==> src/rtl/ram_port_arbiter_if.sv <==
// ---------------------------------------------------------------------------
// ram_port_arbiter_if
//
// One requester channel of the RAM port arbiter. Each master (core data
// port, debug/DMA engine) owns one instance.
//
//   req    master -> arbiter  request, held until granted
//   lock   master -> arbiter  keep ownership of the port after this grant
//   addr   master -> arbiter  request address
//   we     master -> arbiter  byte write enables, all-zero means read
//   wdata  master -> arbiter  write data
//   gnt    arbiter -> master  request accepted this cycle (combinational)
//   rvalid arbiter -> master  response for the previous-cycle grant
//   rdata  arbiter -> master  read data, qualified by rvalid
//
// Modports:
//   master : the requester side
//   slave  : the arbiter side
// ---------------------------------------------------------------------------
interface ram_port_arbiter_if #(
  parameter int ADDR_WIDTH = 32,
  parameter int DATA_WIDTH = 32
);

  logic                    req;
  logic                    lock;
  logic [ADDR_WIDTH-1:0]   addr;
  logic [DATA_WIDTH/8-1:0] we;
  logic [DATA_WIDTH-1:0]   wdata;
  logic                    gnt;
  logic                    rvalid;
  logic [DATA_WIDTH-1:0]   rdata;

  modport master (
    output req,
    output lock,
    output addr,
    output we,
    output wdata,
    input  gnt,
    input  rvalid,
    input  rdata
  );

  modport slave (
    input  req,
    input  lock,
    input  addr,
    input  we,
    input  wdata,
    output gnt,
    output rvalid,
    output rdata
  );

endinterface

==> src/rtl/ram_port_arbiter.sv <==
// ---------------------------------------------------------------------------
// ram_port_arbiter
//
// Shares one port of the dual-port RAM between two masters. At most one
// request is granted per cycle using round-robin priority, with an optional
// lock that lets a master keep the port across an atomic sequence. The
// granted request is driven straight onto the RAM port, and the response
// (rvalid + read data) comes back to that master exactly one cycle later.
//
// Ports:
//   clk_i        clock, shared with the RAM
//   rst_ni       asynchronous active-low reset
//   m0, m1       requester channels (ram_port_arbiter_if.slave)
//   ram_en_o     RAM port enable
//   ram_addr_o   RAM address
//   ram_we_o     RAM byte write enables
//   ram_wdata_o  RAM write data
//   ram_rdata_i  RAM read data, valid one cycle after ram_en_o
// ---------------------------------------------------------------------------
module ram_port_arbiter #(
  parameter int ADDR_WIDTH = 32,
  parameter int DATA_WIDTH = 32
) (
  input  logic                    clk_i,
  input  logic                    rst_ni,

  ram_port_arbiter_if.slave       m0,
  ram_port_arbiter_if.slave       m1,

  output logic                    ram_en_o,
  output logic [ADDR_WIDTH-1:0]   ram_addr_o,
  output logic [DATA_WIDTH/8-1:0] ram_we_o,
  output logic [DATA_WIDTH-1:0]   ram_wdata_o,
  input  logic [DATA_WIDTH-1:0]   ram_rdata_i
);

  localparam int BE_WIDTH = DATA_WIDTH / 8;

  // Lock owner encoding
  localparam logic [1:0] OWNER_NONE = 2'd0;
  localparam logic [1:0] OWNER_M0   = 2'd1;
  localparam logic [1:0] OWNER_M1   = 2'd2;

  // Registered state
  logic       prio;     // master that wins a tie
  logic [1:0] owner;    // master holding the lock, if any
  logic       rsp_v;    // a response is due this cycle
  logic       rsp_id;   // master the due response belongs to

  // Grant decode
  logic owned_by_m0;
  logic owned_by_m1;
  logic port_free;
  logic gnt_m0;
  logic gnt_m1;
  logic grant_any;
  logic grant_id;
  logic grant_lock;
  logic [1:0] owner_next;

  // The unused encoding 2'b11 is treated as a free port so a corrupted
  // owner register cannot wedge the arbiter forever.
  assign owned_by_m0 = (owner == OWNER_M0);
  assign owned_by_m1 = (owner == OWNER_M1);
  assign port_free   = !owned_by_m0 && !owned_by_m1;

  // A locked owner is the only master that can win. Otherwise a lone
  // requester wins, and a tie goes to prio. Reset masks every grant so
  // nothing reaches the RAM while rst_ni is low.
  assign gnt_m0 = rst_ni && m0.req &&
                  (owned_by_m0 || (port_free && (!m1.req || !prio)));
  assign gnt_m1 = rst_ni && m1.req &&
                  (owned_by_m1 || (port_free && (!m0.req ||  prio)));

  assign grant_any  = gnt_m0 || gnt_m1;
  assign grant_id   = gnt_m1;
  assign grant_lock = gnt_m1 ? m1.lock : m0.lock;

  always_comb begin
    owner_next = OWNER_NONE;
    if (grant_lock) begin
      owner_next = grant_id ? OWNER_M1 : OWNER_M0;
    end
  end

  assign m0.gnt = gnt_m0;
  assign m1.gnt = gnt_m1;

  // RAM port mux. Without a grant the address and wdata follow master 0
  // (they are ignored by the RAM), but enable and write enables are forced
  // low so an idle cycle can never write.
  always_comb begin
    ram_en_o    = grant_any;
    ram_addr_o  = gnt_m1 ? m1.addr  : m0.addr;
    ram_wdata_o = gnt_m1 ? m1.wdata : m0.wdata;
    ram_we_o    = {BE_WIDTH{1'b0}};
    if (grant_any) begin
      ram_we_o = gnt_m1 ? m1.we : m0.we;
    end
  end

  // Round-robin pointer, lock owner and response tracking. rsp_v is
  // reloaded every cycle so a response is only ever one cycle wide, and a
  // new grant can coexist with the response to the previous one.
  always_ff @(posedge clk_i or negedge rst_ni) begin
    if (!rst_ni) begin
      prio   <= 1'b0;
      owner  <= OWNER_NONE;
      rsp_v  <= 1'b0;
      rsp_id <= 1'b0;
    end else begin
      rsp_v <= grant_any;
      if (grant_any) begin
        prio   <= ~grant_id;
        owner  <= owner_next;
        rsp_id <= grant_id;
      end
    end
  end

  // Responses are steered to the master granted last cycle. The read data
  // bus is shared; only rvalid distinguishes the recipient. Writes return
  // rvalid as a completion ack with meaningless rdata.
  assign m0.rvalid = rst_ni && rsp_v && !rsp_id;
  assign m1.rvalid = rst_ni && rsp_v &&  rsp_id;
  assign m0.rdata  = ram_rdata_i;
  assign m1.rdata  = ram_rdata_i;

  // Structural invariants
  a_single_grant : assert property (@(posedge clk_i) disable iff (!rst_ni)
                                    !(gnt_m0 && gnt_m1));
  a_idle_no_write : assert property (@(posedge clk_i) disable iff (!rst_ni)
                                     !ram_en_o |-> (ram_we_o == {BE_WIDTH{1'b0}}));

endmodule

==> src/flat_wrapper.sv <==
// flat-port wrapper written by rule: the top's interface ports become plain ports
module ram_port_arbiter_flat 
#(
  parameter int ADDR_WIDTH = 32,
  parameter int DATA_WIDTH = 32
)
  (clk_i, rst_ni, ram_en_o, ram_addr_o, ram_we_o, ram_wdata_o, ram_rdata_i, m0_req, m0_lock, m0_addr, m0_we, m0_wdata, m0_gnt, m0_rvalid, m0_rdata, m1_req, m1_lock, m1_addr, m1_we, m1_wdata, m1_gnt, m1_rvalid, m1_rdata);
  ram_port_arbiter_if #(.ADDR_WIDTH(ADDR_WIDTH), .DATA_WIDTH(DATA_WIDTH)) m0_i ();
  ram_port_arbiter_if #(.ADDR_WIDTH(ADDR_WIDTH), .DATA_WIDTH(DATA_WIDTH)) m1_i ();
  input  logic clk_i;
  input  logic rst_ni;
  output logic ram_en_o;
  output logic [ADDR_WIDTH-1:0] ram_addr_o;
  output logic [DATA_WIDTH/8-1:0] ram_we_o;
  output logic [DATA_WIDTH-1:0] ram_wdata_o;
  input  logic [DATA_WIDTH-1:0] ram_rdata_i;
  input wire logic [$bits(m0_i.req)-1:0] m0_req;
  input wire logic [$bits(m0_i.lock)-1:0] m0_lock;
  input wire logic [$bits(m0_i.addr)-1:0] m0_addr;
  input wire logic [$bits(m0_i.we)-1:0] m0_we;
  input wire logic [$bits(m0_i.wdata)-1:0] m0_wdata;
  output wire logic [$bits(m0_i.gnt)-1:0] m0_gnt;
  output wire logic [$bits(m0_i.rvalid)-1:0] m0_rvalid;
  output wire logic [$bits(m0_i.rdata)-1:0] m0_rdata;
  input wire logic [$bits(m1_i.req)-1:0] m1_req;
  input wire logic [$bits(m1_i.lock)-1:0] m1_lock;
  input wire logic [$bits(m1_i.addr)-1:0] m1_addr;
  input wire logic [$bits(m1_i.we)-1:0] m1_we;
  input wire logic [$bits(m1_i.wdata)-1:0] m1_wdata;
  output wire logic [$bits(m1_i.gnt)-1:0] m1_gnt;
  output wire logic [$bits(m1_i.rvalid)-1:0] m1_rvalid;
  output wire logic [$bits(m1_i.rdata)-1:0] m1_rdata;
  assign m0_i.req = m0_req;
  assign m0_i.lock = m0_lock;
  assign m0_i.addr = m0_addr;
  assign m0_i.we = m0_we;
  assign m0_i.wdata = m0_wdata;
  assign m0_gnt = m0_i.gnt;
  assign m0_rvalid = m0_i.rvalid;
  assign m0_rdata = m0_i.rdata;
  assign m1_i.req = m1_req;
  assign m1_i.lock = m1_lock;
  assign m1_i.addr = m1_addr;
  assign m1_i.we = m1_we;
  assign m1_i.wdata = m1_wdata;
  assign m1_gnt = m1_i.gnt;
  assign m1_rvalid = m1_i.rvalid;
  assign m1_rdata = m1_i.rdata;
  ram_port_arbiter #(.ADDR_WIDTH(ADDR_WIDTH), .DATA_WIDTH(DATA_WIDTH)) u_core (.clk_i(clk_i), .rst_ni(rst_ni), .m0(m0_i), .m1(m1_i), .ram_en_o(ram_en_o), .ram_addr_o(ram_addr_o), .ram_we_o(ram_we_o), .ram_wdata_o(ram_wdata_o), .ram_rdata_i(ram_rdata_i));
endmodule
==> config.mk <==
export PLATFORM = ihp-sg13g2
export DESIGN_NAME = ram_port_arbiter_flat
export DESIGN_NICKNAME = d
export VERILOG_FILES = /design/src/rtl/ram_port_arbiter_if.sv /design/src/rtl/ram_port_arbiter.sv /design/src/flat_wrapper.sv
export SDC_FILE = /design/constraint.sdc
export NUM_CORES = 1
export LEC_CHECK = 0
export ABC_AREA = 1
export ABC_CLOCK_PERIOD_IN_PS = 800
export BUFFER_PORTS_ARGS = -buffer_cell sg13g2_buf_2
export CAP_MARGIN = 0
export CORE_ASPECT_RATIO = 1.75
export CORE_MARGIN = 35
export CORE_UTILIZATION = 28
export CTS_CLUSTER_SIZE = 4
export DETAILED_ROUTE_END_ITERATION = 8
export PLACE_DENSITY = 0.8
export SLEW_MARGIN = 10
export SYNTH_ARGS = -nofsm -noshare
export SYNTH_HDL_FRONTEND = slang
export SYNTH_SLANG_ARGS = --single-unit
==> constraint.sdc <==
create_clock -name clk_i -period 0.8 [get_ports clk_i]
set_input_delay 0.08 -clock clk_i [delete_from_list [all_inputs] [get_ports clk_i]]
set_output_delay 0.08 -clock clk_i [all_outputs]
set_load 0.03 [all_outputs]
**After elaboration in Yosys (flattened, before gate mapping)**

Index checks and enable logic that the tools add are counted.

- Flip-flop bits (word level): 5
- Word-level logic and storage cells: 35

- Equality and inequality tests: 2
- Mux-type cells: 7
- Bitwise operators: 1
- Reductions and logical operators: 21

Operators by type and width:

| cell | count |
|---|---|
| two-way mux 32 bit | 2 |
| logical AND 1 bit | 10 |
| two-way mux 4 bit | 2 |
| logical NOT 1 bit | 6 |
| logical OR 1 bit | 5 |
| two-way mux 2 bit | 2 |
| equality test 2 x 1 -> 1 bit (second input constant) | 1 |
| equality test 2 bit (second input constant) | 1 |
| two-way mux 1 bit | 1 |
| NOT 1 bit | 1 |

**Logic depth before layout (Yosys ltp)**

Gate-level depths: netlist of run 1.

- Word-level depth: 8
- Gate-level depth with buffers: 8
- Gate-level depth less buffers: 7

**Least setup slack after synthesis of run 1**

OpenSTA, ideal clock, no wires.

- Kind: register to output
- Start: reg u_core.owner[0]
- End: out ram_we_o[0]
- Arrival: 1.027 ns
- Required time: 0.720 ns
- Slack: -0.307 ns
- Cell stages (with the launch flop): 7
- Buffers on the path: 0
- Cells stage by stage: dfrbpq_1 inv_2 nand2_1 nand2_1 nor2_1 nor2_1 a21oi_1

- Cells in the longest elaborated chain, start to end: 8

Ends and longest elaborated chain:

| item | RTL line | text |
|---|---|---|
| from (decl) | ram_port_arbiter.sv:46 | `logic [1:0] owner;` |
| from (signal assigned) | ram_port_arbiter.sv:115 | `owner <= owner_next;` |
| equality test 2 x 1 -> 1 bit / equality test 2 bit (equally long branches) | ram_port_arbiter.sv:63, ram_port_arbiter.sv:64 |  |
| logical NOT 1 bit | ram_port_arbiter.sv:65 | `assign port_free = !owned_by_m0 && !owned_by_m1;` |
| logical AND 1 bit | ram_port_arbiter.sv:65 |  |
| logical AND 1 bit | ram_port_arbiter.sv:71 | `(owned_by_m0 \|\| (port_free && (!m1.req \|\| !prio)));` |
| logical OR 1 bit (*) | ram_port_arbiter.sv:71 |  |
| logical AND 1 bit (*) | ram_port_arbiter.sv:70 | `assign gnt_m0 = rst_ni && m0.req &&` |
| net m0_gnt | flat_wrapper.sv:22 | `output wire logic [$bits(m0_i.gnt)-1:0] m0_gnt;` |
| logical OR 1 bit (*) | ram_port_arbiter.sv:75 | `assign grant_any = gnt_m0 \|\| gnt_m1;` |
| two-way mux 4 bit (*) | ram_port_arbiter.sv:97 | `if (grant_any) begin` |
| to (decl) | flat_wrapper.sv:14 | `output logic [DATA_WIDTH/8-1:0] ram_we_o;` |

The timed path passes the listed nets; every way through them passes the cells marked *.

**Final worst setup path of run 1**

- Start: reg u_core.owner[0]
- End: out ram_addr_o[18]

- Cells in the longest elaborated chain, start to end: 7

Ends and longest elaborated chain:

| item | RTL line | text |
|---|---|---|
| equality test 2 x 1 -> 1 bit / equality test 2 bit (equally long branches) | ram_port_arbiter.sv:63, ram_port_arbiter.sv:64 |  |
| logical NOT 1 bit | ram_port_arbiter.sv:65 |  |
| logical AND 1 bit | ram_port_arbiter.sv:65 |  |
| logical AND 1 bit | ram_port_arbiter.sv:73 | `(owned_by_m1 \|\| (port_free && (!m0.req \|\| prio)));` |
| logical OR 1 bit (*) | ram_port_arbiter.sv:73 |  |
| logical AND 1 bit (*) | ram_port_arbiter.sv:72 | `assign gnt_m1 = rst_ni && m1.req &&` |
| two-way mux 32 bit (*) | ram_port_arbiter.sv:94 | `ram_addr_o = gnt_m1 ? m1.addr : m0.addr;` |
| to (decl) | flat_wrapper.sv:13 | `output logic [ADDR_WIDTH-1:0] ram_addr_o;` |

Mark *: on every way between the ends. The rest lies on a longest branch, timed or not.

==> impl_results.md, run 1 <==
- Period utilisation layout: 1.45
- Antenna-violating nets left: 0
- Worst EP required: 0.72 ns
- WL per Instance: 29.3 um
- Placed Area: 4660 um^2
- I/O pin count: slightly above 300
- Core Footprint: a little under 10000 um^2
- Post-synth top area share: 0.212
- Design Area, Final: between 5000 and 6000 um^2
- Final WL: between 15 and 20 mm
- Worst vdd ir: approximately 0.011 V
- Sw power: between 1.5 and 2 mW
- Via density: ~4.7
- Crit path time final: about 1.2 ns
- Cell taking the most area after synthesis: o21ai_1
- Clk Latency, worst-skew pair: approximately 0.16 ns
- Pint: about 2.1 mW
- Max-fanout violation count: 0
- Max Fclk: 865 MHz
- Area Overhead vs Synth: 94.5%
- DP Wirelength: 14.3 mm
- RR Endpoint: u_core.rsp_v
- CP max stage cell: dfrbpq_2
- Synth unique cells: 15
- Syn Nets: 505
- Startpoint Class: register
- Flops & latches, synth: 5
- First-pass GRT wire length: between 20 and 25 mm
- Setup-failing EPs final: 76
- Post-synthesis sequential area ratio: 0.0881
- Switching Share: 0.451
- R2r worst-path depth: 12
- P_leak: roughly 320 nW
- Initial antenna violation count: 0
- Final cell count without fillers: 540
- Placed cells: approximately 520
- Min-Delay Path Class: primary input to register
- RR Startpoint: u_core.owner[1]
- CP endpoint kind: output pin
- Final hold vios: 0
- Netlist Area Pre-Place: about 2800 um^2
- Pin count of the biggest net entering global routing: 9
- Die height: slightly above 200 um
- CP max FO: 7
- Hold path start: m0_lock
- Critical path cell sequence: inv_4, nor2_2, nor2_2, nand2_2, buf_8, buf_16, buf_8, o21ai_1, buf_2
- Final Slew Violations: 0
- Well tap count: 0
- Initial Util: 0.289
- Post-synth top flop: dfrbpq_1
- Hold depth: 3
- Register-to-Register Setup Slack: -0.19 ns
- Delay of the slowest cell on the worst path: roughly 0.19 ns
- Mean Syn Cell Area: 8.40 um^2
- Clock Tree Buf Depth: 2
- Chip width: ~150 um
- Top cells by count, synth: 81 x nand2_1, 75 x inv_1, 65 x o21ai_1, 64 x buf_1
- Vias in the first global route: between 2000 and 2500
- 1st-iter DRT viols: slightly above 100
- Status: complete, but fails checks
- Worst Hold Endpoint: u_core.owner[0]
- Overall routing resource usage: 0.0674
- CP arrival: around 1.1 ns
- Ys Warns: 1
- Pwr Density: slightly above 700 nW/um^2
- Power share of the combinational group: 0.810
- Clock power share: 0.054
- Failing checks: negative setup slack
- Slew Limit Headroom: 0.950
- Final worst slack: -0.356 ns
- Die area: 29300 um^2
- CTS clock-pin slew for the worst setup and hold paths: ~0.03 ns
- Worst slew pin tran: 0.126 ns
- Clock buffer count from CTS: 3
- Antenna cell count: 0
- Fillers: ~570
- Share of cells above drive strength 1: 0.528
- Fin nets: about 720
- Most common cell in the netlist: nand2_1
- CTS tree: built
- GRT overflow: 0
- Synth top area cells: o21ai_1 21%, nand2_1 21%, buf_1 17%
- Mapped Cells: 331
- Critical path class: register to output pin
- Clock root cell: buf_4
- RSZ-0062 raised after global routing: true
- Drt first pass iters: 4
- H-tree depth: 1
- MaxCap Viol Count: 0
- Setup Skew: 0.000613 ns
- IO Port Bufs: ~210
- DRC: 0
- CTS Sinks: 5
- Final Wtd Congestion: 0.620
- Row cnt: 34
- Vias after detailed routing: 2535
- Sequential share of power: 0.136
kinds of logic after synthesis:
| group | synth area share |
|---|---|
| compound gates | 0.228 |
| flops | 0.0881 |
| buf+inv | 0.410 |
| simple gates | 0.274 |
registers in the layout, summed over array words and instances (netlist names):
signal / cells
u_core.prio: 1
u_core.rsp_v: 1
u_core.rsp_id: 1
u_core.owner: 2
final cells by class:
class,count,area [um^2],area share
Clock inverter,1,5.44,0.00101
Inverter,76,432,0.0798
Clock buffer,3,43.5,0.00805
Multi-Input combinational cell,171,1480,0.273
Sequential cell,5,250,0.0463
Timing Repair Buffer,284,3200,0.592
placed cells by master, fill, tap and decap left out, drive strengths merged:
cell    count
inv        77
nor3        2
nand2      84
nor2        9
o21ai      65
buf       287
a21oi       5
nand3       6
dfrbpq      5
how the worst max path moves through the flow:
| stage | startpoint | cells past startpoint | to |
|---|---|---|---|
| final | u_core.owner[0] | 9 | ram_addr_o[18] |
| after global routing | u_core.owner[0] | 9 | ram_wdata_o[12] |
| after CTS | u_core.owner[0] | 9 | ram_addr_o[15] |
| after detailed placement | u_core.prio | 9 | ram_wdata_o[23] |
| after global placement | u_core.owner[0] | 9 | ram_wdata_o[9] |
| after floorplan | u_core.owner[0] | 8 | ram_addr_o[10] |
routing by layer:
layer | vias up | global-route usage | wire length [um]
Metal1 | 1347 | - | -
Metal5 | - | 0 | 0
Metal3 | 111 | 0.104 | 6880
Metal4 | 0 | 0.00358 | 506
Metal2 | 1077 | 0.169 | 8450
stage by stage:
step                      worst slack (ns)  total power [mW]  utilization  hold WS [ns]  TNS, ns
after floorplan                     -0.194              2.14            -         0.177   -12.21
after global placement              -0.167              2.95        0.484         0.160    -9.18
after detailed placement            -0.272              3.02        0.484         0.160   -11.11
after CTS                           -0.355              3.67        0.538        0.0908   -23.27
after global routing                -0.436              4.08        0.562        0.0893   -28.60
final                               -0.356              3.86        0.562        0.0934   -23.06
timing repair:
item,in CTS,in global routing
endpoints found under the hold margin,0,0
resized for setup,53,18
setup endpoints to repair,75,76
hold buffers,0,0
setup buffers,12,5
pin swaps,7,12
power groups by stage:
stage,Clock [mW],Sequential (mW),Combinational [mW]
after floorplan,0,0.520,1.62
after global placement,0,0.517,2.44
after detailed placement,0,0.522,2.49
after CTS,0.211,0.525,2.93
after global routing,0.227,0.532,3.32
final,0.208,0.526,3.12
worst max-delay path, delay by kind of cell, from the launching register on:
family          cells  cell delay (ns)
buf+inv             5             0.45
flops               1             0.19
simple gates        3             0.18
compound gates      1             0.09
Note: power is estimated with default switching activity, not from simulation.
==> run 2: changes to the inputs <==
Settings changed: ABC_CLOCK_PERIOD_IN_PS 800 to 1200, CORE_UTILIZATION 28 to 31, PLACE_DENSITY 0.8 to 0.84.
Clock period 0.8 ns to 1.2 ns, I/O delays scaled along.
==> impl_results.md, run 2 (synthesized netlist as in run 1, its figures left out) <==
- Max-fanout violation count: 0 (unchanged)
- Commonest non-fill, non-tap cell in the layout: buf_2
- Reg with most FFs: u_core.owner
- Clock buffer count from CTS: 3 (unchanged)
- First-pass GRT wire length: 19.6 mm (-4.3%)
- RR Startpoint: u_core.owner[0]
- Max Fclk: approximately 820 MHz
- Worst EP required: 1.08 ns (+0.36 ns)
- P_leak: 282 nW (-12%)
- Period utilisation layout: 1.01
- MaxCap Viol Count: 0 (unchanged)
- Clk Latency, worst-skew pair: 0.16 ns (about the same)
- Setup Skew: 0.00303 ns (+0.00242 ns)
- Final hold vios: 0 (unchanged)
- Row cnt: 32 (-5.9%)
- CP arrival: 1.10 ns (+0.02 ns)
- Overall routing resource usage: 0.0689 (+0.00151)
- Pre-CTS WS: 0.0298 ns (+0.301 ns)
- Worst slew pin tran: 0.180 ns (+0.0547 ns)
- Drt first pass iters: 4 (unchanged)
- Slew Limit Headroom: 0.928 (-0.0218)
- Final Wtd Congestion: 0.612 (-1.2%)
- Crit path time final: around 1.2 ns
- Share of cells above drive strength 1: 0.514 (-0.0140)
- GRT overflow: 0 (unchanged)
- Hold depth: 3 (unchanged)
- Final WL: 15.3 mm (-3.6%)
- Initial Util: 0.322 (+0.0325)
- H-tree depth: 1 (unchanged)
- Initial antenna violation count: 0 (unchanged)
- Total Metal3 wirelength after detailed routing: 6.74 mm (-2.0%)
- CTS tree: built
- Vias in the first global route: 2153 (-3.4%)
- DP Wirelength: 14.0 mm (-2.0%)
- CP endpoint kind: output pin
- WL per Instance: 30.0 um (+2.5%)
- Failing checks: negative setup slack
- R2r worst-path depth: 8 (-4)
- Critical path class: register to output pin
- 1st-iter DRT viols: 123 (+21%)
- Core Footprint: 8650 um^2 (-10%)
- Register-to-Register Setup Slack: 0.32 ns (+0.51 ns)
- Fin nets: 683 (-4.5%)
- Wire length on Metal4: 312 um (-38%)
- Max reg flops: 2 (unchanged)
- Well tap count: 0 (unchanged)
- Most frequent cells in the layout: 218 x buf_2, 79 x nand2_1, 76 x inv_1
- Hold path start: m1_lock
- Antenna-violating nets left: 0 (unchanged)
- Worst Hold Endpoint: u_core.owner[1]
- RR Endpoint: u_core.owner[0]
- Area Overhead vs Synth: 73.9%
- Chip width: 142 um (-2.6%)
- Clock Tree Buf Depth: 2 (unchanged)
- Startpoint Class: register
- Final worst slack: -0.0171 ns (+0.339 ns)
- Clock root cell: buf_4
- IO Port Bufs: 214 (unchanged)
- # hold bufs at CTS: 0 (unchanged)
- CP max FO: 8 (+1)
- I/O pin count: 311 (unchanged)
- Pwr Density: 461 nW/um^2 (-35%)
- Die height: 195 um (-3.2%)
- Worst vdd ir: 0.00562 V (-50%)
- CTS clock-pin slew for the worst setup and hold paths: 0.03 ns (about the same)
- Final Slew Violations: 0 (unchanged)
- RSZ-0062 raised after global routing: true
- Fillers: 513 (-9.2%)
- Via density: 4.67 (-0.45%)
- Core Util, Final: 0.559 (-0.00307)
- DRC: 0 (unchanged)
- Die area: 27700 um^2 (-5.7%)
- Status: complete, but fails checks
- Setup-failing EPs final: 12 (-84%)
- Min-Delay Path Class: primary input to register
- Pin count of the biggest net entering global routing: 9 (unchanged)
- Metal2 wire length: 8.21 mm (-2.8%)
- CTS Sinks: 5 (unchanged)
- Vias after detailed routing: 2374 (-6.4%)
- Antenna cell count: 0 (unchanged)
run 2: power breakdown:
part	switching [mW]	internal (mW)	total, mW
sequential	0.0329	0.318	0.351
combinational	0.974	0.762	1.74
clock	0.0480	0.0935	0.142
total	1.06	1.17	2.23
run 2: worst max-delay path, stage by stage (launching register included):
cell	delay (ns)
dfrbpq_2	0.20
inv_4	0.03
nand2_2	0.05
nand2_2	0.05
nand2_2	0.10
buf_8	0.12
buf_16	0.08
buf_8	0.08
o21ai_1	0.10
buf_2	0.14
run 2: worst max-delay path by stage:
stage                     from               to  slack, ns
3_5_place_dp   u_core.owner[0]  ram_wdata_o[20]       0.03
5_1_grt        u_core.owner[0]   ram_wdata_o[3]      -0.08
6_report       u_core.owner[0]    ram_addr_o[7]      -0.02
3_3_place_gp   u_core.owner[0]  ram_wdata_o[20]       0.06
4_1_cts        u_core.owner[0]   ram_addr_o[19]      -0.01
2_1_floorplan  u_core.owner[0]      ram_we_o[0]       0.05
run 2: final cells by class:
class | instances | area, um^2 | area share
inverter | 76 | 419 | 0.0866
clock inverter | 1 | 5.44 | 0.00113
timing repair buffer | 252 | 2690 | 0.557
sequential | 5 | 249 | 0.0514
clock buffer | 3 | 43.5 | 0.00900
multi-input combinational | 171 | 1430 | 0.295
run 2: layer usage:
metal   part of all wire  track usage  vias to the layer above
Metal1                 -            -                     1279
Metal2              0.54        0.169                     1014
Metal3              0.44        0.108                       81
Metal4             0.020      0.00431                        0
Metal5                 0            0                        -
run 2: timing repair:
item                       in CTS  in global routing
resized for setup              24                 30
setup buffers                   4                  4
pin swaps                       8                 18
cloned                          0                  0
setup endpoints to repair      65                 66
run 2: per-stage QoR:
| step | hold slack [ns] | cells | total power, mW | cell area [um^2] | setup TNS (ns) |
|---|---|---|---|---|---|
| after floorplan | 0.217 | 331 | 1.38 | 2780 | 0 |
| after global placement | 0.240 | 496 | 1.80 | 4340 | 0 |
| after detailed placement | 0.240 | 496 | 1.83 | 4340 | 0 |
| after CTS | 0.133 | 504 | 2.09 | 4580 | -0.0286 |
| after global routing | 0.130 | 508 | 2.36 | 4840 | -2.54 |
| final | 0.131 | 508 | 2.23 | 4840 | -0.0613 |
==> run 3: changes to the inputs <==
Settings changed: ABC_AREA 1 to unset, CORE_UTILIZATION 31 to 30.
==> impl_results.md, run 3 <==
- Period utilisation layout: 1.09 (+0.0720)
- Clock buffer count from CTS: 3 (unchanged)
- Post-synthesis sequential area ratio: 0.0925 (+0.00447)
- Fin nets: 536 (-22%)
- Min-Delay Path Class: primary input to register
- CP most frequent cell: buf_8
- Via density: 5.30 (+13%)
- Placed cells: 355 (-28%)
- Crit path time final: 1.30 ns (+0.0864 ns)
- Critical path class: register to output pin
- Post-synth top flop: dfrbpq_1
- Core Footprint: 8530 um^2 (-1.3%)
- Mean Syn Cell Area: 13.6 um^2 (+62%)
- Netlist Area Pre-Place: 2650 um^2 (-4.8%)
- Final WL: 15.8 mm (+3.2%)
- 1st-iter DRT viols: 108 (-12%)
- Ys Warns: 1 (unchanged)
- Delay of the slowest cell on the worst path: 0.19 ns (about the same)
- Worst EP required: 1.08 ns (about the same)
- CTS tree: built
- Critical path cell sequence: nand2b_1, nand4_1, and2_2, inv_4, buf_8, buf_8, mux2_1, buf_4
- Max-fanout violation count: 0 (unchanged)
- Post-synth top area share: 0.398 (+0.186)
- Pwr Total: 2.71 mW (+22%)
- # hold bufs at CTS: 0 (unchanged)
- Well tap count: 0 (unchanged)
- Setup TNS: -4.39 ns (-4.33 ns)
- Total Metal3 wirelength after detailed routing: 7.39 mm (+9.6%)
- CP endpoint kind: output pin
- Drt first pass iters: 4 (unchanged)
- Share of cells above drive strength 1: 0.668 (+0.154)
- Die height: 194 um (-0.53%)
- Design Area, Final: 4760 um^2 (-1.7%)
- Clock Tree Buf Depth: 2 (unchanged)
- Final Slew Violations: 0 (unchanged)
- Chip width: 141 um (-0.42%)
- Core Util, Final: 0.557 (-0.00196)
- Wire length on Metal4: 291 um (-6.7%)
- First-pass GRT wire length: 19.8 mm (+0.95%)
- Pwr Density: 570 nW/um^2 (+24%)
- Slew Limit Headroom: 0.941 (+0.0132)
- Overall routing resource usage: 0.0730 (+0.00412)
- RSZ-0062 raised after global routing: true
- WL per Instance: 43.6 um (+45%)
- CTS clock-pin slew for the worst setup and hold paths: 0.03 ns (about the same)
- DRC: 0 (unchanged)
- Metal2 wire length: 8.08 mm (-1.6%)
- Row cnt: 32 (unchanged)
- RR Endpoint: u_core.owner[0]
- Critical path launch point: u_core.owner[1]
- CP max FO: 8 (unchanged)
- Worst slew pin tran: 0.147 ns (-0.0330 ns)
- CP max stage cell: dfrbpq_2
- Most frequent cells in the layout: 150 x buf_2, 62 x buf_4, 58 x mux2_1
- RR Startpoint: u_core.owner[1]
- Setup-failing EPs final: 64 (+52)
- IO Port Bufs: 214 (unchanged)
- Final worst slack: -0.104 ns (-0.0864 ns)
- Pin count of the biggest net entering global routing: 9 (unchanged)
- Most common cell in the netlist: buf_1
- Clk Latency, worst-skew pair: 0.16 ns (about the same)
- Area Overhead vs Synth: 79.6%
- H-tree depth: 1 (unchanged)
- Final cell count without fillers: 361 (-29%)
- Register-to-Register Setup Slack: 0.29 ns (-0.03 ns)
- Syn Nets: 368 (-27%)
- Worst setup path end: ram_wdata_o[20]
- GRT overflow: 0 (unchanged)
- Die area: 27400 um^2 (-0.95%)
- Status: complete, but fails checks
- Max reg flops: 2 (unchanged)
- Flops & latches, synth: 5 (unchanged)
- Setup Skew: 0.000667 ns (-0.00236 ns)
- Final Wtd Congestion: 0.632 (+3.2%)
- Synth top area cells: mux2_1 40%, buf_1 18%, dfrbpq_1 9.3%
- I/O pin count: 311 (unchanged)
- Clock root cell: buf_4
- Synth unique cells: 21 (+6)
- Fillers: 444 (-13%)
- Worst vdd ir: 0.00315 V (-44%)
- Antenna-violating nets left: 0 (unchanged)
- MaxCap Viol Count: 0 (unchanged)
- P_leak: 298 nW (+5.7%)
- Antenna cell count: 0 (unchanged)
- Final hold vios: 0 (unchanged)
- Initial Util: 0.310 (-0.0114)
- DP Wirelength: 14.2 mm (+0.85%)
- Reg with most FFs: u_core.owner
- R2r worst-path depth: 7 (-1)
- Failing checks: negative setup slack
- Cell taking the most area after synthesis: mux2_1
- Commonest non-fill, non-tap cell in the layout: buf_2
- Max Fclk: 767 MHz (-6.6%)
- Top cells by count, synth: 64 x buf_1, 58 x mux2_1, 9 x inv_1, 8 x o21ai_1, 7 x a21oi_1
- Initial antenna violation count: 0 (unchanged)
- CP arrival: 1.18 ns (+0.08 ns)
- Placed Area: 4100 um^2 (-5.5%)
- CTS Sinks: 5 (unchanged)
- Mapped Cells: 194 (-41%)
- Vias in the first global route: 1896 (-12%)
- Startpoint Class: register
- Vias after detailed routing: 1913 (-19%)
[run 3: cell types whose count changed after synthesis, sizes merged, moves of 2 or more]
cell	before	now
nand2	84	5
inv	76	10
mux2	0	64
o21ai	65	8
buf	79	73
nor2	9	4
a21o	0	4
nand2b	0	3
a21oi	5	7
nor3	2	0
or2	0	2
[run 3: cell families after synthesis]
kind of cell           Yosys count  share of synthesized area
DFF                              5                     0.0925
AOI/OAI and AO/OA               20                     0.0761
buffers and inverters           83                      0.316
and+or+nand+nor                 22                     0.0727
muxes                           64                      0.443
[run 3: how the worst min path moves through the flow]
stage                                from         endpoint  slack, ns  cells past startpoint
final                             m1_lock  u_core.owner[1]       0.16                      3
after global routing              m1_lock  u_core.owner[1]       0.15                      3
after CTS                         m0_lock  u_core.owner[0]       0.15                      3
after detailed placement  ram_rdata_i[12]     m1_rdata[12]       0.24                      0
after global placement    ram_rdata_i[12]     m1_rdata[12]       0.24                      0
after floorplan                    rst_ni  u_core.owner[0]       0.22                      0
[run 3: timing repair]
| item | CTS | global route |
|---|---|---|
| gates resized for setup | 82 | 4 |
| endpoints found under the setup margin | 68 | 69 |
| setup buffers | 2 | 0 |
| pin swaps | 2 | 0 |
[run 3: critical path, delay by kind of cell (launching register included)]
family                 cells  cell delay (ns)
AND/OR/NAND/NOR            3             0.33
buffers and inverters      4             0.33
flip-flops                 1             0.19
multiplexers               1             0.17
[run 3: cell type report]
class | instances | area [um^2] | area share
Timing Repair Buffer | 236 | 2830 | 0.596
Multi-Input combinational cell | 106 | 1570 | 0.329
Sequential cell | 5 | 249 | 0.0523
Inverter | 10 | 59.9 | 0.0126
Clock buffer | 3 | 43.5 | 0.00916
Clock inverter | 1 | 5.44 | 0.00114
[run 3: report_power, final]
group / total (mW) / switching, mW / internal [mW]
registers: 0.349 / 0.0258 / 0.323
logic: 2.22 / 1.01 / 1.21
clock network: 0.138 / 0.0445 / 0.0934
total: 2.71 / 1.08 / 1.63
[run 3: stage by stage]
stage,hold slack [ns],worst slack [ns]
after CTS,0.153,-0.109
after floorplan,0.217,0.0215
after detailed placement,0.240,-0.0205
after global placement,0.240,0.0335
after global routing,0.153,-0.179
final,0.155,-0.104
[run 3: per-layer routing]
metal   global-route usage  part of all wire  vias to the layer above
Metal2               0.174              0.51                      935
Metal5                   0                 0                        -
Metal4            0.000500             0.018                        0
Metal1                   -                 -                      939
Metal3               0.123              0.47                       39
